This run uses the ASAP7 PDK with modified .lib files. The gates' delay, capacitance and power values were changed, so the results differ from those of the original ASAP7. The other PDK files (.lef, .gds, wire RC) are unchanged.

[config.mk]
export PLATFORM = asap7
export DESIGN_NAME = aaf_stage_scheduler
export DESIGN_NICKNAME = d
export VERILOG_FILES = /design/src/rtl/aaf_sched_pkg.sv /design/src/rtl/aaf_burst_gen.sv /design/src/rtl/aaf_stage_scheduler.sv
export SDC_FILE = /design/constraint.sdc
export NUM_CORES = 1
export LEC_CHECK = 0
export ABC_AREA = 1
export BUFFER_PORTS_ARGS = -buffer_cell BUFx2_ASAP7_75t_R
export CAP_MARGIN = 20
export CORE_AREA = 1 1 10.8 11
export CORNER = WC
export CTS_CLUSTER_SIZE = 12
export DETAILED_ROUTE_END_ITERATION = 8
export DIE_AREA = 0 0 11.8 12
export GPL_ROUTABILITY_DRIVEN = 0
export GPL_TIMING_DRIVEN = 0
export MAX_ROUTING_LAYER = M5
export PLACE_DENSITY = 0.82
export RECOVER_POWER = 25
export SYNTH_ARGS = -nofsm -noshare
export SYNTH_HDL_FRONTEND = slang
export SYNTH_SLANG_ARGS = --single-unit
export TNS_END_PERCENT = 50
export WC_NLDM_LIB_FILES = /design/modified/asap7sc7p5t_AO_RVT_SS_nldm_211120.lib /design/modified/asap7sc7p5t_INVBUF_RVT_SS_nldm_220122.lib /design/modified/asap7sc7p5t_OA_RVT_SS_nldm_211120.lib /design/modified/asap7sc7p5t_SIMPLE_RVT_SS_nldm_211120.lib /design/modified/asap7sc7p5t_SEQ_RVT_SS_nldm_220123.lib
[constraint.sdc]
# times in ps, capacitances in fF
create_clock -name clk -period 690 [get_ports clk]
set_input_delay 34.5 -clock clk [delete_from_list [all_inputs] [get_ports clk]]
set_output_delay 34.5 -clock clk [all_outputs]
set_load 2 [all_outputs]
[src/rtl/aaf_sched_pkg.sv]
`default_nettype none
// ============================================================================
// Module      : aaf_sched_pkg
// Description : Shared constants, engine state type and counter-width helper
//               for the anti-aliasing filter stage scheduler.
// Revision    : 1.0 - initial release
// ============================================================================
package aaf_sched_pkg;

  localparam int unsigned C_FIR1_PHASES    = 28;
  localparam int unsigned C_FIR1_EN_PERIOD = 55;
  localparam int unsigned C_DECIM          = 8;
  localparam int unsigned C_FIR2_PHASES    = 28;
  localparam int unsigned C_FIR2_EN_PERIOD = 55;
  localparam int unsigned C_OVR_CNT_W      = 16;

  typedef enum logic [0:0] {
    ST_IDLE = 1'b0,
    ST_RUN  = 1'b1
  } eng_state_e;

  // Bits needed to hold 0..n-1, never less than one bit.
  function automatic int unsigned cnt_w(input int unsigned n);
    return (n <= 2) ? 1 : $clog2(n);
  endfunction

endpackage
`default_nettype wire

[src/rtl/aaf_burst_gen.sv]
`default_nettype none
// ============================================================================
// Module      : aaf_burst_gen
// Description : Single serial-FIR burst engine. A trigger while idle issues
//               PHASES enable pulses spaced EN_PERIOD clocks apart, flags the
//               final one, then pulses done. Triggers while running are
//               reported as drops and otherwise ignored.
// Revision    : 1.0 - initial release
// ============================================================================
module aaf_burst_gen
  import aaf_sched_pkg::*;
#(
  parameter int unsigned PHASES    = C_FIR1_PHASES,
  parameter int unsigned EN_PERIOD = C_FIR1_EN_PERIOD
) (
  input  logic clk,
  input  logic rst,
  input  logic trig_i,
  output logic en_o,
  output logic last_o,
  output logic done_o,
  output logic busy_o,
  output logic drop_o
);

  localparam int unsigned PW = cnt_w(PHASES);
  localparam int unsigned GW = cnt_w(EN_PERIOD);
  localparam logic [PW-1:0] LAST_PH = PW'(PHASES - 1);
  localparam logic [GW-1:0] GAP_MAX = GW'(EN_PERIOD - 1);

  eng_state_e    state_q, state_d;
  logic [PW-1:0] phase_q, phase_d;
  logic [GW-1:0] gap_q, gap_d;
  logic          done_q, done_d;
  logic          fire;
  logic          final_en;

  // Next-state logic: enables fire at gap 0, the last phase returns to idle.
  always_comb begin
    state_d  = state_q;
    phase_d  = phase_q;
    gap_d    = gap_q;
    done_d   = 1'b0;
    fire     = 1'b0;
    final_en = 1'b0;
    case (state_q)
      ST_IDLE: begin
        if (trig_i) begin
          state_d = ST_RUN;
          phase_d = '0;
          gap_d   = '0;
        end
      end
      ST_RUN: begin
        fire     = (gap_q == '0);
        final_en = fire && (phase_q == LAST_PH);
        if (final_en) begin
          state_d = ST_IDLE;
          done_d  = 1'b1;
        end else if (gap_q == GAP_MAX) begin
          gap_d   = '0;
          phase_d = phase_q + 1'b1;
        end else begin
          gap_d = gap_q + 1'b1;
        end
      end
      default: state_d = ST_IDLE;
    endcase
  end

  // State and counter registers; reset aborts any burst without a done pulse.
  always_ff @(posedge clk) begin
    if (rst) begin
      state_q <= ST_IDLE;
      phase_q <= '0;
      gap_q   <= '0;
      done_q  <= 1'b0;
    end else begin
      state_q <= state_d;
      phase_q <= phase_d;
      gap_q   <= gap_d;
      done_q  <= done_d;
    end
  end

  assign en_o   = fire;
  assign last_o = final_en;
  assign done_o = done_q;
  assign busy_o = (state_q == ST_RUN);
  assign drop_o = trig_i && (state_q == ST_RUN);

endmodule
`default_nettype wire

[src/rtl/aaf_stage_scheduler.sv]
`default_nettype none
// ============================================================================
// Module      : aaf_stage_scheduler
// Description : Two-stage anti-aliasing filter scheduler. Each accepted input
//               sample launches a stage-1 burst; every DECIM stage-1 results
//               launch a stage-2 burst. Dropped samples and dropped stage-2
//               triggers are flagged and counted.
// Revision    : 1.0 - initial release
// ============================================================================
module aaf_stage_scheduler
  import aaf_sched_pkg::*;
#(
  parameter int unsigned FIR1_PHASES    = C_FIR1_PHASES,
  parameter int unsigned FIR1_EN_PERIOD = C_FIR1_EN_PERIOD,
  parameter int unsigned DECIM          = C_DECIM,
  parameter int unsigned FIR2_PHASES    = C_FIR2_PHASES,
  parameter int unsigned FIR2_EN_PERIOD = C_FIR2_EN_PERIOD,
  parameter int unsigned OVR_CNT_W      = C_OVR_CNT_W
) (
  input  logic                   clk,
  input  logic                   rst,
  input  logic                   enable_i,
  input  logic                   sample_valid_i,
  input  logic                   clr_ovr_i,
  output logic                   fir1_en_o,
  output logic                   fir1_last_o,
  output logic                   fir1_done_o,
  output logic [$clog2(DECIM):0] decim_phase_o,
  output logic                   fir2_en_o,
  output logic                   fir2_last_o,
  output logic                   out_valid_o,
  output logic                   busy_o,
  output logic                   ovr1_o,
  output logic                   ovr2_o,
  output logic [OVR_CNT_W-1:0]   ovr_cnt_o
);

  localparam int unsigned DPW = $clog2(DECIM) + 1;
  localparam int unsigned SW  = OVR_CNT_W + 1;
  localparam logic [DPW-1:0] DP_LAST = DPW'(DECIM - 1);

  logic                 trig1, trig2;
  logic                 done1, busy1, busy2, drop1, drop2;
  logic [DPW-1:0]       dp_q, dp_d;
  logic                 ovr1_q, ovr1_d, ovr2_q, ovr2_d;
  logic [OVR_CNT_W-1:0] cnt_q, cnt_d, cnt_base;
  logic [SW-1:0]        cnt_sum;

  assign trig1 = sample_valid_i & enable_i;

  aaf_burst_gen #(
    .PHASES    (FIR1_PHASES),
    .EN_PERIOD (FIR1_EN_PERIOD)
  ) u_stage1 (
    .clk    (clk),
    .rst    (rst),
    .trig_i (trig1),
    .en_o   (fir1_en_o),
    .last_o (fir1_last_o),
    .done_o (done1),
    .busy_o (busy1),
    .drop_o (drop1)
  );

  aaf_burst_gen #(
    .PHASES    (FIR2_PHASES),
    .EN_PERIOD (FIR2_EN_PERIOD)
  ) u_stage2 (
    .clk    (clk),
    .rst    (rst),
    .trig_i (trig2),
    .en_o   (fir2_en_o),
    .last_o (fir2_last_o),
    .done_o (out_valid_o),
    .busy_o (busy2),
    .drop_o (drop2)
  );

  // Decimation counter: the wrap on a stage-1 result fires stage 2 the same cycle.
  always_comb begin
    dp_d  = dp_q;
    trig2 = 1'b0;
    if (done1) begin
      if (dp_q == DP_LAST) begin
        dp_d  = '0;
        trig2 = 1'b1;
      end else begin
        dp_d = dp_q + 1'b1;
      end
    end
  end

  // Overrun flags and saturating counter; a new event beats a coincident clear.
  always_comb begin
    ovr1_d   = (ovr1_q & ~clr_ovr_i) | drop1;
    ovr2_d   = (ovr2_q & ~clr_ovr_i) | drop2;
    cnt_base = clr_ovr_i ? '0 : cnt_q;
    cnt_sum  = {1'b0, cnt_base} + SW'(drop1) + SW'(drop2);
    cnt_d    = cnt_sum[SW-1] ? '1 : cnt_sum[OVR_CNT_W-1:0];
  end

  // Decimation and overrun registers.
  always_ff @(posedge clk) begin
    if (rst) begin
      dp_q   <= '0;
      ovr1_q <= 1'b0;
      ovr2_q <= 1'b0;
      cnt_q  <= '0;
    end else begin
      dp_q   <= dp_d;
      ovr1_q <= ovr1_d;
      ovr2_q <= ovr2_d;
      cnt_q  <= cnt_d;
    end
  end

  assign fir1_done_o   = done1;
  assign decim_phase_o = dp_q;
  assign busy_o        = busy1 | busy2;
  assign ovr1_o        = ovr1_q;
  assign ovr2_o        = ovr2_q;
  assign ovr_cnt_o     = cnt_q;

endmodule
`default_nettype wire

[asap7_excerpts/config.mk]
# Some lines of asap7/config.mk
# The design's config.mk overrides what is set with ?=.
export DONT_USE_CELLS          = *x1p*_ASAP7* *xp*_ASAP7*
export DONT_USE_CELLS          += SDF* ICG*
export MIN_ROUTING_LAYER       ?= M2
export MIN_CLK_ROUTING_LAYER   ?= M4
export MAX_ROUTING_LAYER       ?= M7
[asap7_excerpts/tech.lef]
# Some lines of asap7/lef/asap7_tech_1x_201209.lef
LAYER M1
  TYPE ROUTING ;
  DIRECTION VERTICAL ;
  PITCH 0.036 ;
  WIDTH 0.018 ;
END M1
LAYER M2
  TYPE ROUTING ;
  DIRECTION HORIZONTAL ;
  WIDTH 0.018 ;
  PITCH 0.045 0.036 ;
END M2
LAYER M3
  TYPE ROUTING ;
  DIRECTION VERTICAL ;
  PITCH 0.036 ;
  WIDTH 0.018 ;
END M3
LAYER M4
  TYPE ROUTING ;
  DIRECTION HORIZONTAL ;
  PITCH 0.048 ;
  WIDTH 0.024 ;
END M4
LAYER M5
  TYPE ROUTING ;
  DIRECTION VERTICAL ;
  PITCH 0.048 ;
  WIDTH 0.024 ;
END M5
LAYER M6
  TYPE ROUTING ;
  DIRECTION HORIZONTAL ;
  PITCH 0.064 ;
  WIDTH 0.032 ;
END M6
LAYER M7
  TYPE ROUTING ;
  DIRECTION VERTICAL ;
  PITCH 0.064 ;
  WIDTH 0.032 ;
  TYPE ROUTING ;
  DIRECTION VERTICAL ;
END M7
# Some lines of asap7/lef/asap7sc7p5t_28_R_1x_220121a.lef
SITE asap7sc7p5t
  CLASS CORE ;
  SIZE 0.054 BY 0.270 ;
END asap7sc7p5t
[asap7_excerpts/setRC.tcl]
# Some lines of asap7/setRC.tcl
# kohm/um and fF/um, for estimates until the routed wires are extracted.
set_layer_rc -layer M2 -resistance 4.62311E-02 -capacitance 1.84542E-01
set_layer_rc -layer M3 -resistance 3.63251E-02 -capacitance 1.53955E-01
set_layer_rc -layer M4 -resistance 2.03083E-02 -capacitance 1.89434E-01
set_layer_rc -layer M5 -resistance 1.93005E-02 -capacitance 1.71593E-01
set_layer_rc -layer M6 -resistance 1.18619E-02 -capacitance 1.76146E-01
set_layer_rc -layer M7 -resistance 1.25311E-02 -capacitance 1.47030E-01
set_wire_rc -signal -resistance 3.23151E-02 -capacitance 1.73323E-01
set_wire_rc -clock -resistance 5.13971E-02 -capacitance 1.44549E-01
[asap7_excerpts/modified/cells.lib]
/* modified .lib (not the original values) */
/* Excerpt of the modified library that the flow read. Cells: for some kinds of gate, the type with
   the most instances after synthesis of run 1. It also covers part of the worst setup path after
   layout of run 1. Some of that path's arcs have their delay table, with only the index points near
   the path's slews and loads. Of an arc's conditions, only those that set its delay on the path are
   kept. The other tables are samples, cut to their first index points. Units and nominal
   conditions, the same in each file, are given once. Other cells, attributes and tables are
   omitted. */
/* /design/modified/asap7sc7p5t_AO_RVT_SS_nldm_211120.lib (modified) */
library (asap7sc7p5t_AO_RVT_SS_nldm_211120) {
  delay_model : table_lookup;
  capacitive_load_unit (1,ff);
  leakage_power_unit : "1pW";
  time_unit : "1ps";
  voltage_unit : "1V";
  nom_voltage : 0.63;
  lu_table_template (delay_template_7x7_x1) {
    variable_1 : input_net_transition;
    variable_2 : total_output_net_capacitance;
  }
  power_lut_template (power_template_7x7_x1) {
    variable_1 : input_transition_time;
    variable_2 : total_output_net_capacitance;
  }
  cell (AOI21x1_ASAP7_75t_R) {
    area : 0.11664;
    leakage_power () {
      value : 3545.19;
    }
    pin (Y) {
      direction : output;
      function : "(!A1 * !B) + (!A2 * !B)";
      max_capacitance : 23.04;
      timing () {
        related_pin : "A2";
        timing_sense : negative_unate;
        timing_type : combinational;
        cell_rise (delay_template_7x7_x1) {
          index_1 ("20, 40, 80");
          index_2 ("0.36, 0.72");
          values ( \
            "10.0186, 11.4815", \
            "12.1764, 13.9337", \
            "15.0561, 17.2523" \
          );
        }
      }
      internal_power () {
        related_pin : "B";
        when : "(!A1 * !A2)";
        rise_power (power_template_7x7_x1) {
          index_1 ("5, 10, 20");
          index_2 ("0.36, 0.72");
          values ( \
            "0.13243, 0.134052", \
            "0.130148, 0.131008", \
            "0.127514, 0.128361" \
          );
        }
      }
    }
    pin (A1) {
      direction : input;
      capacitance : 0.82356;
    }
    pin (A2) {
      direction : input;
      capacitance : 0.708282;
    }
    pin (B) {
      direction : input;
      capacitance : 0.85308;
    }
  }
}
/* /design/modified/asap7sc7p5t_INVBUF_RVT_SS_nldm_220122.lib (modified) */
library (asap7sc7p5t_INVBUF_RVT_SS_nldm_211120) {
  lu_table_template (delay_template_7x7_x1) {
    variable_1 : input_net_transition;
    variable_2 : total_output_net_capacitance;
  }
  cell (BUFx2_ASAP7_75t_R) {
    area : 0.0729;
    leakage_power () {
      value : 2545.97;
    }
    pin (Y) {
      direction : output;
      function : "A";
      max_capacitance : 92.16;
      timing () {
        related_pin : "A";
        timing_sense : positive_unate;
        timing_type : combinational;
        cell_fall (delay_template_7x7_x1) {
          index_1 ("5, 10, 20");
          index_2 ("2.88, 5.76, 11.52, 23.04");
          values ( \
            "26.1932, 32.5919, 44.3059, 67.0647", \
            "27.5193, 33.927, 45.6529, 68.4106", \
            "30.4617, 36.8608, 48.6075, 71.3887" \
          );
        }
      }
    }
    pin (A) {
      direction : input;
      capacitance : 0.420395;
    }
  }
  cell (INVx1_ASAP7_75t_R) {
    area : 0.04374;
    leakage_power () {
      value : 954.663;
    }
    pin (Y) {
      direction : output;
      function : "!A";
      max_capacitance : 46.08;
      timing () {
        related_pin : "A";
        timing_sense : negative_unate;
        timing_type : combinational;
        cell_fall (delay_template_7x7_x1) {
          index_1 ("20, 40");
          index_2 ("1.44, 2.88, 5.76");
          values ( \
            "16.7453, 23.5309, 37.0727", \
            "22.8275, 30.9665, 44.4963" \
          );
        }
      }
    }
    pin (A) {
      direction : input;
      capacitance : 0.515102;
    }
  }
}
/* /design/modified/asap7sc7p5t_OA_RVT_SS_nldm_211120.lib (modified) */
library (asap7sc7p5t_OA_RVT_SS_nldm_211120) {
  lu_table_template (delay_template_7x7_x1) {
    variable_1 : input_net_transition;
    variable_2 : total_output_net_capacitance;
  }
  cell (OA21x2_ASAP7_75t_R) {
    area : 0.10206;
    leakage_power () {
      value : 4167.79;
    }
    pin (Y) {
      direction : output;
      function : "(A1 * B) + (A2 * B)";
      max_capacitance : 92.16;
      timing () {
        related_pin : "A1";
        timing_sense : positive_unate;
        timing_type : combinational;
        cell_rise (delay_template_7x7_x1) {
          index_1 ("5, 10, 20");
          index_2 ("1.44, 2.88, 5.76");
          values ( \
            "22.9499, 27.3596, 35.0562", \
            "24.1136, 28.5293, 36.2284", \
            "26.7373, 31.132, 38.837" \
          );
        }
      }
    }
    pin (A1) {
      direction : input;
      capacitance : 0.487355;
    }
    pin (A2) {
      direction : input;
      capacitance : 0.515778;
    }
    pin (B) {
      direction : input;
      capacitance : 0.505028;
    }
  }
}
/* /design/modified/asap7sc7p5t_SIMPLE_RVT_SS_nldm_211120.lib (modified) */
library (asap7sc7p5t_SIMPLE_RVT_SS_nldm_211120) {
  lu_table_template (delay_template_7x7_x1) {
    variable_1 : input_net_transition;
    variable_2 : total_output_net_capacitance;
  }
  power_lut_template (power_template_7x7_x1) {
    variable_1 : input_transition_time;
    variable_2 : total_output_net_capacitance;
  }
  cell (AND2x2_ASAP7_75t_R) {
    area : 0.08748;
    leakage_power () {
      value : 6368.86;
    }
    pin (Y) {
      direction : output;
      function : "(A * B)";
      max_capacitance : 92.16;
    }
    pin (A) {
      direction : input;
      capacitance : 0.447496;
    }
    pin (B) {
      direction : input;
      capacitance : 0.490388;
    }
  }
  cell (AND3x1_ASAP7_75t_R) {
    area : 0.08748;
    pin (Y) {
      direction : output;
      function : "(A * B * C)";
      max_capacitance : 46.08;
      timing () {
        related_pin : "B";
        timing_sense : positive_unate;
        timing_type : combinational;
        cell_rise (delay_template_7x7_x1) {
          index_1 ("40, 80");
          index_2 ("0.72, 1.44, 2.88");
          values ( \
            "38.2921, 43.609, 52.9261", \
            "45.2481, 50.7896, 60.3218" \
          );
        }
      }
    }
    pin (A) {
      direction : input;
      capacitance : 0.548668;
    }
    pin (B) {
      direction : input;
      capacitance : 0.511133;
    }
    pin (C) {
      direction : input;
      capacitance : 0.510343;
    }
  }
  cell (FAx1_ASAP7_75t_R) {
    area : 0.20412;
    leakage_power () {
      value : 4023.7;
    }
    pin (CON) {
      direction : output;
      function : "(!A * !B) + (!A * !CI) + (!B * !CI)";
      max_capacitance : 46.08;
      timing () {
        related_pin : "A";
        timing_sense : negative_unate;
        timing_type : combinational;
        when : "(!B * CI)";
        cell_fall (delay_template_7x7_x1) {
          index_1 ("40, 80");
          index_2 ("1.44, 2.88, 5.76");
          values ( \
            "24.6189, 33.0673, 49.8227", \
            "30.7632, 40.052, 56.9692" \
          );
        }
      }
    }
    pin (SN) {
      direction : output;
      function : "(A * B * !CI) + (A * !B * CI) + (!A * B * CI) + (!A * !B * !CI)";
      max_capacitance : 46.08;
    }
    pin (A) {
      direction : input;
      capacitance : 1.14337;
    }
    pin (B) {
      direction : input;
      capacitance : 1.25104;
    }
    pin (CI) {
      direction : input;
      capacitance : 0.949348;
    }
  }
  cell (NAND2x1_ASAP7_75t_R) {
    area : 0.08748;
    leakage_power () {
      value : 2213.18;
    }
    pin (Y) {
      direction : output;
      function : "(!A) + (!B)";
      max_capacitance : 46.08;
    }
    pin (A) {
      direction : input;
      capacitance : 0.721421;
    }
    pin (B) {
      direction : input;
      capacitance : 0.721066;
    }
  }
  cell (NAND2x2_ASAP7_75t_R) {
    area : 0.1458;
    pin (Y) {
      direction : output;
      function : "(!A) + (!B)";
      max_capacitance : 92.16;
      timing () {
        related_pin : "A";
        timing_sense : negative_unate;
        timing_type : combinational;
        cell_fall (delay_template_7x7_x1) {
          index_1 ("20, 40");
          index_2 ("2.88, 5.76, 11.52");
          values ( \
            "18.3137, 24.8401, 37.7837", \
            "22.7165, 30.1387, 43.2433" \
          );
        }
      }
    }
    pin (A) {
      direction : input;
      capacitance : 1.39715;
    }
    pin (B) {
      direction : input;
      capacitance : 1.49054;
    }
  }
  cell (NOR2x1_ASAP7_75t_R) {
    area : 0.08748;
    leakage_power () {
      value : 2069.37;
    }
    pin (Y) {
      direction : output;
      function : "(!A * !B)";
      max_capacitance : 46.08;
      internal_power () {
        related_pin : "B";
        rise_power (power_template_7x7_x1) {
          index_1 ("5, 10");
          index_2 ("0.72, 1.44, 2.88");
          values ( \
            "0.139669, 0.141702, 0.142818", \
            "0.135924, 0.138363, 0.140402" \
          );
        }
      }
    }
    pin (A) {
      direction : input;
      capacitance : 0.911999;
    }
    pin (B) {
      direction : input;
      capacitance : 0.926984;
    }
  }
  cell (NOR2x2_ASAP7_75t_R) {
    area : 0.1458;
    pin (Y) {
      direction : output;
      function : "(!A * !B)";
      max_capacitance : 92.16;
      timing () {
        related_pin : "A";
        timing_sense : negative_unate;
        timing_type : combinational;
        cell_rise (delay_template_7x7_x1) {
          index_1 ("40, 80");
          index_2 ("5.76, 11.52");
          values ( \
            "22.0665, 32.9092", \
            "26.8811, 38.9611" \
          );
        }
      }
    }
    pin (A) {
      direction : input;
      capacitance : 1.75583;
    }
    pin (B) {
      direction : input;
      capacitance : 1.8694;
    }
  }
  cell (OR3x1_ASAP7_75t_R) {
    area : 0.08748;
    leakage_power () {
      value : 1694.45;
    }
    pin (Y) {
      direction : output;
      function : "(A) + (B) + (C)";
      max_capacitance : 46.08;
      timing () {
        related_pin : "A";
        timing_sense : positive_unate;
        timing_type : combinational;
        cell_rise (delay_template_7x7_x1) {
          index_1 ("5, 10");
          index_2 ("0.72, 1.44");
          values ( \
            "15.7857, 19.7847", \
            "17.2167, 21.2355" \
          );
        }
      }
    }
    pin (A) {
      direction : input;
      capacitance : 0.395409;
    }
    pin (B) {
      direction : input;
      capacitance : 0.36785;
    }
    pin (C) {
      direction : input;
      capacitance : 0.368225;
    }
  }
  cell (XOR2x2_ASAP7_75t_R) {
    area : 0.16038;
    leakage_power () {
      value : 5496.86;
    }
    pin (Y) {
      direction : output;
      function : "(A * !B) + (!A * B)";
      max_capacitance : 92.16;
      timing () {
        related_pin : "A";
        timing_sense : positive_unate;
        timing_type : combinational;
        when : "!B";
        cell_rise (delay_template_7x7_x1) {
          index_1 ("5, 10, 20");
          index_2 ("1.44, 2.88");
          values ( \
            "23.3256, 27.6369", \
            "24.3541, 28.6562", \
            "26.1258, 30.4278" \
          );
        }
      }
    }
    pin (A) {
      direction : input;
      capacitance : 0.838782;
    }
    pin (B) {
      direction : input;
      capacitance : 0.892144;
    }
  }
}
/* /design/modified/asap7sc7p5t_SEQ_RVT_SS_nldm_220123.lib (modified) */
library (asap7sc7p5t_SEQ_RVT_SS_nldm_220123) {
  lu_table_template (delay_template_7x7) {
    variable_1 : input_net_transition;
    variable_2 : total_output_net_capacitance;
  }
  power_lut_template (passive_power_template_7x1) {
    variable_1 : input_transition_time;
  }
  cell (DFFHQNx1_ASAP7_75t_R) {
    area : 0.2916;
    leakage_power () {
      value : 4596.43;
    }
    pin (QN) {
      direction : output;
      function : "IQN";
      max_capacitance : 46.08;
      timing () {
        related_pin : "CLK";
        timing_sense : non_unate;
        timing_type : rising_edge;
        cell_fall (delay_template_7x7) {
          index_1 ("20, 40, 80, 160");
          index_2 ("0.72, 1.44");
          values ( \
            "43.8812, 48.7806", \
            "47.9119, 52.8088", \
            "54.1891, 59.0808", \
            "62.9666, 67.8618" \
          );
        }
      }
    }
    pin (CLK) {
      direction : input;
      capacitance : 0.384109;
      internal_power () {
        when : "(!D * !QN)";
        fall_power (passive_power_template_7x1) {
          index_1 ("5, 10");
          values ( \
            "0.234677, 0.233583" \
          );
        }
      }
    }
    pin (D) {
      direction : input;
      capacitance : 0.451264;
    }
    ff (IQN,IQNN) {
      clocked_on : "CLK";
      next_state : "!D";
    }
  }
}
Results with the modified .lib:
---- After elaboration in Yosys (flattened, before gate mapping) ----
Cells that the tools add are included.
storage, ports and cells
  register bits after elaboration ......... 48
  latch bits .............................. 0
  RAM bits ................................ 0
  memory bits (read-only) ................. 0
  bits of input ports ..................... 5
  output and inout bits ................... 29
  word-level logic and storage cells ...... 84
  memories kept ........................... 0
operators by class
  add/subtract/negate cells ............... 7
  $mul .................................... 0
  divide/modulo/power cells ............... 0
  $lt $le $gt $ge ......................... 0
  equal/unequal tests ..................... 11
  shift operators ......................... 0
  muxes and demuxes ....................... 33
  bitwise operators ....................... 9
  reductions and logical operators ........ 12
operators by type and width
  operator             count
  $mux 6               6
  $mux 16              2
  $mux 5               6
  $pmux 6 s2           2
  $pmux 5 s2           2
  $add 16x1->17        1
  $add 17x1->17        1
  $add 6x1->6 const B  2
  $eq 6x6->1 const B   2
  $logic_not 6->1      2
  $mux 1               12
  $add 5x1->5 const B  2
  $eq 5x5->1 const B   2
  $ne 2x2->1 const B   4
  $reduce_and 3->1     2
  $add 4x1->4 const B  1
  $eq 4x3->1 const B   1
  $logic_and 1x1->1    4
  $mux 4               1
  $ne 2x1->1 const B   2
  $pmux 1 s2           2
  $reduce_and 2->1     2
  $reduce_or 2->1      2
  $and 1x1->1          3
  2 further kinds      6

---- Longest topological paths before layout ----
Gate-level depths: netlist of run 1.
  depth after elaboration ................. 6
  mapped depth ............................ 13
  mapped depth without buffers ............ 13

---- Hierarchy ----
Synthesis of run 1 repeated with hierarchy kept, for this count alone.
unflattened totals
  cells, all modules ...................... 441
  area total of the unflattened synthesis .. 53.582 µm²
modules (own cells, without submodules)
  module               times used  cells each  area each (µm²)  sequential area each (µm²)
  aaf_burst_gen        2           126         15.090           3.791
  aaf_stage_scheduler  1           189         23.401           6.415

---- Worst setup path after synthesis of run 1 ----
Ideal clock, no wire load.
  kind .................................... input-to-reg
  start point ............................. in clr_ovr_i
  end point ............................... reg cnt_q[9], in the netlist ovr_cnt_o[9]
  setup time .............................. 17.1 ps
  arrival ................................. 326.1 ps
  required time ........................... 672.9 ps
  setup slack ............................. 346.9 ps
  stages on the path ...................... 13
  buffers on the path ..................... 3
  cell sequence ........................... BUFx6f -> BUFx3 -> BUFx3 -> NOR2x1 -> FAx1 -> NOR2x1 -> INVx1 -> NOR3x1 -> NAND2x2 -> NOR2x1 -> INVx1 -> AOI21x1 -> AOI21x1
on the way
  word-level cells in the longest chain between the ends .. 4
RTL lines
  what                  RTL line                    RTL
  start, declared       aaf_stage_scheduler.sv:24   input logic clr_ovr_i,
  $mux 16               aaf_stage_scheduler.sv:97   cnt_base = clr_ovr_i ? '0 : cnt_q;
  $add 16x1->17         aaf_stage_scheduler.sv:98   cnt_sum = {1'b0, cnt_base} + SW'(drop1) + SW'(drop2);
  $add 17x1->17         aaf_stage_scheduler.sv:98
  $mux 16               aaf_stage_scheduler.sv:99   cnt_d = cnt_sum[SW-1] ? '1 : cnt_sum[OVR_CNT_W-1:0];
  end signal, assigned  aaf_stage_scheduler.sv:113  cnt_q <= cnt_d;
  end, declared         aaf_stage_scheduler.sv:46   logic [OVR_CNT_W-1:0] cnt_q, cnt_d, cnt_base;
No other way between the ends.
A chain may end at the register's enable or synchronous reset.

---- Worst setup path in the final report of run 1 ----
  start point ............................. reg u_stage2.state_q, in the netlist u_stage2.busy_o
  end point ............................... reg cnt_q[0], in the netlist ovr_cnt_o[0]
on the way
  word-level cells in the longest chain between the ends .. 3
RTL lines
  what                    RTL line                   RTL
  start, declared         aaf_burst_gen.sv:31        eng_state_e state_q, state_d;
  start signal, assigned  aaf_burst_gen.sv:79        state_q <= state_d;
  $logic_and 1x1->1       aaf_burst_gen.sv:90        assign drop_o = trig_i && (state_q == ST_RUN);
  $add 17x1->17           aaf_stage_scheduler.sv:98
  $mux 16                 aaf_stage_scheduler.sv:99
No other way between the ends.

---- Cells and area after synthesis of run 1, for the excerpt's cell types ----
cells by type
  cell                           count  total area (µm²)
  NOR2x1                         80     6.998
  INVx1                          66     2.887
  DFFHQNx1                       48     13.997
  AOI21x1                        46     5.365
  NAND2x1                        20     1.750
  OA21x2                         10     1.021
  AND2x2                         9      0.787
  XOR2x2                         7      1.123
  AND3x1                         7      0.612
  BUFx2                          7      0.510
  NAND2x2                        3      0.437
  NOR2x2                         3      0.437
  OR3x1                          3      0.262
  FAx1                           1      0.204
  types not in the excerpt (18)  78     10.148
  total                          388    46.539

---- Worst setup path after layout of run 1, arc by arc ----
With extracted wires. A load is pins plus wire; the timer also models wire resistance, so a delay can differ from the table's value at that load.
start of the path
  kind .................................... reg-to-reg
  clock arrival at the launching flip-flop .. 64.4 ps
arcs
  cell      timing arc  transitions  input wire delay (ps)  slew at the input (ps)  fanout  load capacitance (fF)  arc delay (ps)
  DFFHQNx1  CLK->QN     rise->fall   0.0                    50.9                    1       0.48                   48.0
  BUFx2     A->Y        fall->fall   0.0                    15.9                    9       6.99                   37.9
  INVx1     A->Y        fall->rise   0.3                    35.3                    3       2.41                   30.9
  AND3x1    B->Y        rise->rise   0.1                    41.6                    2       2.58                   51.1
  FAx1      A->CON      rise->fall   0.4                    42.4                    2       1.86                   27.4
  NOR2x1    B->Y        fall->rise   0.2                    36.5                    4       2.50                   19.5
  INVx1     A->Y        rise->fall   0.1                    27.5                    3       2.67                   25.1
  NOR3x1    B->Y        fall->rise   0.3                    32.1                    2       2.94                   22.3
  NAND2x2   A->Y        rise->fall   0.7                    32.5                    6       7.68                   31.7
  NOR2x2    A->Y        fall->rise   1.9                    45.3                    9       9.82                   29.6
  INVx3     A->Y        rise->fall   2.0                    48.9                    5       5.08                   25.6
  AOI21x1   A2->Y       fall->rise   0.3                    28.9                    1       0.51                   11.6
end of the path
  arrival ................................. 431.5 ps
  required time ........................... 742.3 ps
  setup slack ............................. 310.7 ps

Results with the modified .lib:
==> run_results.csv, run 1 <==
group,metric,value,unit
routing,drt_iter0_drc,38,
floorplanning,die_w,11.80,µm
routing,via_per_inst,6.106,
logic_synthesis,ys_warn_count,1,
floorplanning,die_height,12,µm
clocking,cts_sinks,48,
cells_and_area,diodes,0,
routing,ant_nets,0,
logic_synthesis,synth.most_common_cell,"NOR2x1",
timing,setup_tns,0,ps
pwr,total_power,67.59,µW
clocking,tritoncts,"done",
clocking,clk_pin_slew,51,ps
floorplanning,initial_utilization,48.99,%
clocking,cts_max_path_buffers,2,
routing,route.detailed.drc,0,
clocking,insertion_delay,66,ps
cells_and_area,n_fill_cell,514,
critical_path,required,742,ps
logic_synthesis,ys.flop_type,"DFFHQNx1",
global_routing,grt-ovfl-total,0,
clocking,htree_num_levels,2,
logic_synthesis,synth_area_leader_cell,"DFFHQNx1",
clocking,cts_resized,0,
hold_path,min_from,"rst",
clocking,cts_buffers,5,
floorplanning,io_pins,34,
logic_synthesis,yosysTopAreaCellShare,30.08,%
critical_path,worstReg2RegStart,"u_stage2.busy_o$_SDFF_PP0_",
logic_synthesis,synthDistinctLibCells,32,
clocking,cts_hold_buffers,0,
critical_path,cpMostUsedCell,"INVx1",
logic_synthesis,synthCells,388,
critical_path,cp_num_buf_inv,4,
timing,grt_setup_unrepaired,"no",
timing,final_max_slew_viol_count,0,
cells_and_area,regArea,14.00,µm²
timing,worst_pin_slew,85.74,ps
clocking,clockRootBuffer,"BUFx2",
routing,routed-via-count,3053,
pwr,vdd_ir_drop_max,0.0006802,V
critical_path,cp_slowest_cell,"AND3x1",
critical_path,endpoint_kind,"register",
logic_synthesis,ys_seq_area_share,30.08,%
pwr,p_per_area,1313,nW/µm²
routing,first_pass_iters,4,
placed_design,dp_hpwl,594.6,µm
placed_design,portBuffers,32,
timing,finalCritPeriodShare,54.97,%
outcome,status,"complete, no violations",
routing,routed_wl,778,µm
timing,maxSlewHeadroom,73.21,%
global_routing,grt_max_degree,16,
critical_path,critPathKind,"reg -> reg",
logic_synthesis,synth_fp_nets,394,
cells_and_area,multi_input_area,27.28,µm²
run,cap_viol_max_count,0,
critical_path,startpoint,"u_stage2.busy_o$_SDFF_PP0_",
timing,setup_violations,0,
timing,finClkSkew,7.524,ps
critical_path,slowest_delay,51,ps
logic_synthesis,syn_area_per_cell,0.1199,µm²
critical_path,crit_chain,"BUFx2, INVx1, AND3x1, FAx1, NOR2x1, INVx1, NOR3x1, NAND2x2, NOR2x2, INVx3, AOI21x1",
floorplanning,num_rows,36,
logic_synthesis,synth_common_cells,"NOR2x1, INVx1, DFFHQNx1",
floorplanning,coreArea,95.00,µm²
hold_path,hp-class,"in -> reg",
logic_synthesis,ys_ff_latch,48,
clocking,postCtsSetupBuffers,0,
cells_and_area,area_growth,10.65,%
global_routing,grt_pass1_wl,1301,µm
global_routing,grt_usage,8.991,%
routing,wire_per_inst,1.556,µm
cells_and_area,final_nets,433,
cells_and_area,drive_above_1_share,24.77,%
floorplanning,dieArea,141.6,µm²
logic_synthesis,synthTopCellsByArea,"DFFHQNx1, NOR2x1, AOI21x1, INVx1, NOR3x1",
global_routing,first_global_vias,3025,
critical_path,crit_fanout,9,
logic_synthesis,async_flop_share,0,%
critical_path,cp.arrival,432,ps
pwr,cellLeakagePower,1032,nW
timing,final_hold_viol_count,0,
critical_path,critPathTopFamily,"simple AND/OR/NAND/NOR gates",
timing,fmax,2637,MHz
timing,layout_min_cycle_time,379.3,ps
timing,holdWs,7.400,ps
logic_synthesis,netlist_area,46.54,µm²
critical_path,critPathLaunchType,"register",
[worst register-to-register path, delay by kind of cell, from the launching register on]
kind,cells,stage delay [ps]
AO/OA/AOI/OAI,1,12
adder cells (fa/ha/maj),1,28
AND/OR/NAND/NOR,5,157
buffers and inverters,4,122
flip-flops,1,48
[flip-flops by register name, indices dropped and copies added, names as in the netlist, 4 cells and up]
signal            cells
ovr_cnt_o            16
u_stage1.gap_q        6
u_stage2.gap_q        6
u_stage1.phase_q      5
u_stage2.phase_q      5
decim_phase_o         4
[cell families (layout without fill, tap and decap cells)]
family,after synthesis,count (layout),share of synthesized area (%)
XOR/XNOR,8,8,2.757
buffers and inverters,94,134,11.31
AND/OR/NAND/NOR,146,146,31.20
AO/OA/AOI/OAI,91,91,24.22
flip-flops,48,48,30.08
adder cells (fa/ha/maj),1,1,0.4386
[worst paths after layout]
path	endpoint	slack, ps	cells after the start
max	ovr_cnt_o[0]$_SDFF_PP0_	311	11
max reg2reg	ovr_cnt_o[0]$_SDFF_PP0_	311	11
min reg2reg	decim_phase_o[0]$_SDFFE_PP0P_	54	2
min	u_stage1.phase_q[1]$_SDFFE_PP0P_	7	4
[report_power, final]
| group | internal (mW) | switching, mW |
|---|---|---|
| registers | 0.0337 | 0.000211 |
| clock network | 0.00465 | 0.0199 |
| logic | 0.00199 | 0.00615 |
[placed cells by master, fill, tap and decap left out, drive strengths merged]
master / n
NAND2: 23
AND2: 9
AO22: 1
AND3: 7
DFFHQN: 48
AOI22: 4
BUF: 52
INV: 82
AO31: 6
FA: 1
NOR3: 16
NAND3: 3
OA21: 10
OR2: 1
AOI211: 6
AOI21: 46
XOR2: 7
XNOR2: 1
AND4: 1
OAI21: 5
AO21: 13
OR3: 3
NOR2: 83
[layout make-up]
class	count	share of cell area [%]
plain buffers	15	2.860
repair buffers	32	4.530
well taps	72	4.077
clock inverters	3	0.4247
inverters	79	7.248
flip-flops and latches	48	27.18
multi-input cells	246	52.97
clock buffers	5	0.7078
[metrics by stage]
stage	setup WS, ps	utilization (%)	cells	area (µm²)
CTS	322.9	54.27	500	51.55
global placement	284.2	53.65	492	50.97
detailed placement	277.1	53.65	492	50.97
global route	299.5	54.21	500	51.50
finish	310.7	54.21	500	51.50
floorplan	346.9	-	388	46.54
[metal layers]
metal	vias up	global-route usage, %	routed length, µm
M7	-	-	0
M6	0	-	0
M5	0	1.912	21
M4	25	1.802	52
M3	118	14.37	395
M2	1626	15.36	309
M1	1284	-	-
Power figures use the tool's default switching activity.
==> inputs of run 2 (changes only) <==
==> constraint.sdc (replaced) <==
# times in ps, capacitances in fF
create_clock -name clk -period 360 [get_ports clk]
set_input_delay 18 -clock clk [delete_from_list [all_inputs] [get_ports clk]]
set_output_delay 18 -clock clk [all_outputs]
set_load 2 [all_outputs]
Results with the modified .lib:
==> run 2 against run 1 <==
Compared with the run above:
- sequential share of layout area shrank 0.28 points
- via count grew 1.2%
- fmax grew 11%
- non-clock buffer count grew 4
- count of clock-buffer cells in the layout is the same
- largest power group unchanged
==> run_results.csv, run 2 (synthesized netlist as in run 1, its figures left out) <==
group,metric,value,unit
clocking,cts_max_path_buffers,2,
cells_and_area,final_nets,438,
pwr,p_per_area,2472,nW/µm²
timing,finClkSkew,7.399,ps
critical_path,r2r_cells,13,
hold_path,min_from,"sample_valid_i",
critical_path,critPathTopFamily,"simple AND/OR/NAND/NOR gates",
cells_and_area,diodes,0,
cells_and_area,final_cell_mix,"NOR2x1, INVx1, DFFHQNx1, AOI21x1, BUFx2",
timing,grt_setup_unrepaired,"no",
critical_path,critPathKind,"reg -> reg",
critical_path,cp.depth,13,
clocking,clockRootBuffer,"BUFx2",
critical_path,slowest_delay,51,ps
placed_design,dp_hpwl,594.6,µm
floorplanning,io_pins,34,
cells_and_area,area_growth,11.81,%
routing,routed_wl,789,µm
clocking,htree_num_levels,2,
critical_path,r2r_setup_slack,17,ps
outcome,status,"complete, no violations",
pwr,vdd_ir_drop_max,0.001292,V
timing,finalCritPeriodShare,95.27,%
global_routing,grt_usage,9.075,%
hold_path,hold_path_end,"ovr_cnt_o[0]$_SDFF_PP0_",
clocking,cts_buffers,5,
hold_path,hp-class,"in -> reg",
global_routing,first_global_vias,3045,
timing,setup_violations,0,
routing,first_pass_iters,4,
pwr,cellLeakagePower,1055,nW
timing,setup_tns,0,ps
routing,routed-via-count,3089,
clocking,clk_pin_slew,53,ps
routing,wire_per_inst,1.562,µm
floorplanning,initial_utilization,48.99,%
floorplanning,die_height,12,µm
global_routing,grt-ovfl-total,0,
critical_path,reg2reg_to,"ovr_cnt_o[12]$_SDFF_PP0_",
routing,route.detailed.drc,0,
routing,via_per_inst,6.117,
global_routing,grt_pass1_wl,1313,µm
critical_path,cp_num_buf_inv,3,
floorplanning,num_rows,36,
clocking,cts_sinks,48,
critical_path,required,414,ps
critical_path,critPathLaunchType,"register",
cells_and_area,fin_cells,505,
timing,maxSlewHeadroom,72.95,%
floorplanning,die_w,11.80,µm
run,cap_viol_max_count,0,
critical_path,worstReg2RegStart,"decim_phase_o[2]$_SDFFE_PP0P_",
cells_and_area,drive_above_1_share,26.79,%
routing,drt_iter0_drc,34,
cells_and_area,fin_util,54.77,%
critical_path,cp.arrival,397,ps
routing,ant_nets,0,
critical_path,cp_slowest_cell,"DFFHQNx1",
pwr,total_power,128.6,µW
critical_path,endpoint_kind,"register",
timing,worst_pin_slew,86.55,ps
timing,final_max_slew_viol_count,0,
clocking,insertion_delay,67,ps
global_routing,grt_max_degree,16,
critical_path,crit_chain,"INVx2, NAND2x1, NOR2x1, AND3x2, FAx1, NOR2x1, INVx2, NOR3x1, NAND2x2, BUFx3, NOR2x1, OAI21x1, AOI21x1",
timing,final_hold_viol_count,0,
floorplanning,dieArea,141.6,µm²
critical_path,cpMostUsedCell,"NOR2x1",
floorplanning,coreArea,95.00,µm²
cells_and_area,largest_reg_flops,16,
placed_design,place_inst,492,
timing,holdWs,6.669,ps
clocking,tritoncts,"done",
placed_design,portBuffers,32,
critical_path,crit_fanout,7,
timing,layout_min_cycle_time,343.0,ps
timing,fmax,2916,MHz
cells_and_area,final_common_cell,"NOR2x1",
hold_path,whs_path_depth,4,
run 2: cell count changes in the layout (fill, tap and decap cells not counted):
cell    previous run  this run
BUFx3              3         8
INVx1             68        64
INVx2              8        12
AND3x1             7         5
AND3x2             0         2
BUFx2             46        45
NOR2x1            80        81
run 2: worst max-delay path by stage:
stage                                              from                       end  slack [ps]
after floorplan                               clr_ovr_i   ovr_cnt_o[9]$_SDFF_PP0_          33
after global placement                        clr_ovr_i  ovr_cnt_o[10]$_SDFF_PP0_         -29
after detailed placement                      clr_ovr_i   ovr_cnt_o[6]$_SDFF_PP0_         -36
after CTS                    u_stage2.busy_o$_SDFF_PP0_   ovr_cnt_o[5]$_SDFF_PP0_           1
after global routing         u_stage2.busy_o$_SDFF_PP0_  ovr_cnt_o[12]$_SDFF_PP0_           3
final                     decim_phase_o[2]$_SDFFE_PP0P_  ovr_cnt_o[12]$_SDFF_PP0_          17
run 2: cell type report:
type	count	area (µm²)
sequential	48	14.00
multi-input combinational	247	27.40
buffer	15	1.502
fill	523	42.97
clock inverter	3	0.2187
clock buffer	5	0.3645
inverter	79	3.791
timing repair buffer	36	2.668
tap	72	2.100
run 2: where the power goes:
part           switching [mW]  internal [mW]
clock                  0.0378        0.00890
sequential           0.000411         0.0646
combinational          0.0119        0.00394
run 2: timing repair:
action,in CTS,in global routing
hold buffers,1,0
cloned,0,1
endpoints found under the setup margin,6,11
resized for setup,1,4
endpoints found under the hold margin,6,0
setup buffers,3,0
pin swaps,1,2
run 2: layer usage:
metal	GRT usage, %	routed length, µm	vias to the layer above	part of all wire (%)
M6	-	0	0	0
M4	1.802	53	26	6.7
M2	15.41	313	1652	40
M1	-	-	1295	-
M3	14.65	402	116	51
M7	-	0	-	0
M5	1.855	19	0	2.4
run 2: worst reg2reg max path: cells and delay by family (launching register included):
kind / cells / stage delay, ps
AOI/OAI and AO/OA: 2 / 24
adders and majority gates: 1 / 26
buffers and inverters: 3 / 69
DFF: 1 / 51
and+or+nand+nor: 7 / 164
run 2: stage by stage:
stage | cell area, µm² | worst slack [ps]
after floorplan | 46.54 | 33.39
after global routing | 52.04 | 3.301
after CTS | 51.90 | 1.189
after global placement | 50.97 | -29.25
final | 52.04 | 17.01
after detailed placement | 50.97 | -36.43
==> inputs of run 3 (changes only) <==
--- a/config.mk
+++ b/config.mk
@@ -15,6 +15,7 @@
 export DIE_AREA = 0 0 11.8 12
 export GPL_ROUTABILITY_DRIVEN = 0
 export GPL_TIMING_DRIVEN = 0
+export HOLD_SLACK_MARGIN = 8.0
 export MAX_ROUTING_LAYER = M5
 export PLACE_DENSITY = 0.82
 export RECOVER_POWER = 25
Results with the modified .lib:
==> run 3 against run 2 <==
Compared with the run above:
- clock skew is 0.54 ps higher
- utilization is 0.23 points higher
- fmax is 0.28% higher
- power is 0.38% higher
- hold slack better by 3.7 ps
- sequential cell count stayed put
- via count is 0.58% lower
- critical path type unchanged
- largest power group unchanged
==> run_results.csv, run 3 (synthesized netlist as in run 1, its figures left out) <==
group,metric,value,unit
timing,setup_violations,0,
hold_path,whs_path_depth,4,
critical_path,cp.arrival,397,ps
critical_path,startpoint,"decim_phase_o[2]$_SDFFE_PP0P_",
pwr,cellLeakagePower,1059,nW
routing,routed-via-count,3071,
pwr,total_power,129.1,µW
floorplanning,dieArea,141.6,µm²
timing,holdWs,10.38,ps
timing,final_max_slew_viol_count,0,
critical_path,crit_chain,"INVx2, NAND2x1, NOR2x1, AND3x2, FAx1, NOR2x1, INVx2, NOR3x1, NAND2x2, BUFx3, NOR2x1, OAI21x1, AOI21x1",
routing,routed_wl,790,µm
clocking,tritoncts,"done",
timing,maxSlewHeadroom,72.97,%
critical_path,reg2reg_to,"ovr_cnt_o[12]$_SDFF_PP0_",
placed_design,dp_hpwl,594.6,µm
clocking,insertion_delay,67,ps
timing,grt_setup_unrepaired,"no",
floorplanning,initial_utilization,48.99,%
timing,layout_min_cycle_time,342.0,ps
timing,worst_pin_slew,86.50,ps
routing,via_per_inst,6.045,
clocking,htree_num_levels,2,
cells_and_area,final_nets,441,
critical_path,r2r_setup_slack,18,ps
placed_design,portBuffers,32,
global_routing,grt-ovfl-total,0,
global_routing,grt_pass1_wl,1318,µm
critical_path,cp_slowest_cell,"DFFHQNx1",
critical_path,worstReg2RegStart,"decim_phase_o[2]$_SDFFE_PP0P_",
cells_and_area,drive_above_1_share,27.29,%
clocking,cts_sinks,48,
hold_path,hp-class,"in -> reg",
critical_path,critPathLaunchType,"register",
routing,route.detailed.drc,0,
outcome,status,"complete, no violations",
critical_path,critical_path.endpoint,"ovr_cnt_o[12]$_SDFF_PP0_",
timing,finClkSkew,7.935,ps
cells_and_area,area_growth,12.28,%
cells_and_area,diodes,0,
clocking,cts_max_path_buffers,2,
placed_design,place_inst,492,
cells_and_area,fin_cells,508,
routing,drt_iter0_drc,32,
cells_and_area,largest_reg_flops,16,
hold_path,min_from,"rst",
critical_path,crit_fanout,7,
clocking,clockRootBuffer,"BUFx2",
floorplanning,die_height,12,µm
clocking,cts_buffers,5,
routing,ant_nets,0,
pwr,p_per_area,2471,nW/µm²
critical_path,cpMostUsedCell,"NOR2x1",
global_routing,grt_usage,9.107,%
floorplanning,die_w,11.80,µm
critical_path,endpoint_kind,"register",
critical_path,required,415,ps
critical_path,slowest_delay,51,ps
routing,wire_per_inst,1.555,µm
cells_and_area,final_cell_mix,"NOR2x1, INVx1, BUFx2, DFFHQNx1, AOI21x1",
floorplanning,io_pins,34,
cells_and_area,final_common_cell,"NOR2x1",
placed_design,dpl_cell_area,50.97,µm²
clocking,clk_pin_slew,50,ps
cells_and_area,final_cell_area,52.25,µm²
timing,final_hold_viol_count,0,
critical_path,critPathKind,"reg -> reg",
timing,fmax,2924,MHz
critical_path,r2r_cells,13,
run,cap_viol_max_count,0,
pwr,vdd_ir_drop_max,0.001297,V
routing,first_pass_iters,4,
floorplanning,coreArea,95.00,µm²
timing,finalCritPeriodShare,95.01,%
global_routing,first_global_vias,3068,
floorplanning,num_rows,36,
global_routing,grt_max_degree,16,
[run 3: cell types whose count changed in the layout (fill, tap and decap cells not counted), sizes merged]
cell and change:
BUF +3
[run 3: worst min path at each step]
stage | end | slack, ps
floorplan | ovr_cnt_o[0]$_SDFF_PP0_ | 54
global placement | decim_phase_o[0]$_SDFFE_PP0P_ | 60
CTS | u_stage2.phase_q[4]$_SDFFE_PP0P_ | 9
global route | u_stage2.phase_q[4]$_SDFFE_PP0P_ | 9
finish | u_stage2.phase_q[1]$_SDFFE_PP0P_ | 10
detailed placement | decim_phase_o[0]$_SDFFE_PP0P_ | 60
[run 3: cell type report]
type / instances / area, µm²
fill: 522 / 42.75
multi-input combinational: 247 / 27.40
sequential: 48 / 14.00
inverter: 79 / 3.791
timing repair buffer: 39 / 2.887
tap: 72 / 2.100
buffer: 15 / 1.502
clock buffer: 5 / 0.3645
clock inverter: 3 / 0.2187
[run 3: per-layer routing]
metal / wire, µm / track usage [%] / up-vias / share of wire, %
M1: - / - / 1301 / -
M2: 313 / 15.39 / 1636 / 40
M3: 404 / 14.78 / 109 / 51
M4: 53 / 1.802 / 25 / 6.7
M5: 19 / 1.855 / 0 / 2.4
M6: 0 / - / 0 / 0
M7: 0 / - / - / 0
[run 3: power breakdown]
group | switching (mW) | internal, mW | leakage, nW
registers | 0.000411 | 0.0646 | 176
logic | 0.0119 | 0.00412 | 873
clock network | 0.0381 | 0.00891 | 10.7
[run 3: timing repair]
item                                    CTS  global route
gates cloned                              0             1
setup buffers                             3             0
endpoints found under the hold margin     7             0
hold buffers                              4             0
endpoints found under the setup margin    6            11
pin swaps                                 1             2
resized for setup                         1             4
[run 3: critical path: cells and delay by family (launching register included)]
| family | cells | cell delay [ps] |
|---|---|---|
| AOI/OAI and AO/OA | 2 | 24 |
| adders and majority gates | 1 | 25 |
| buffers and inverters | 3 | 67 |
| DFF | 1 | 51 |
| and+or+nand+nor | 7 | 161 |
[run 3: per-stage QoR]
stage                     setup WS (ps)  TNS, ps  util [%]
after floorplan                   33.39        0         -
after global placement           -29.25   -323.1     53.65
after detailed placement         -36.43   -425.6     53.65
after CTS                         1.189        0     54.86
after global routing              3.301        0     55.00
final                             17.96        0     55.00
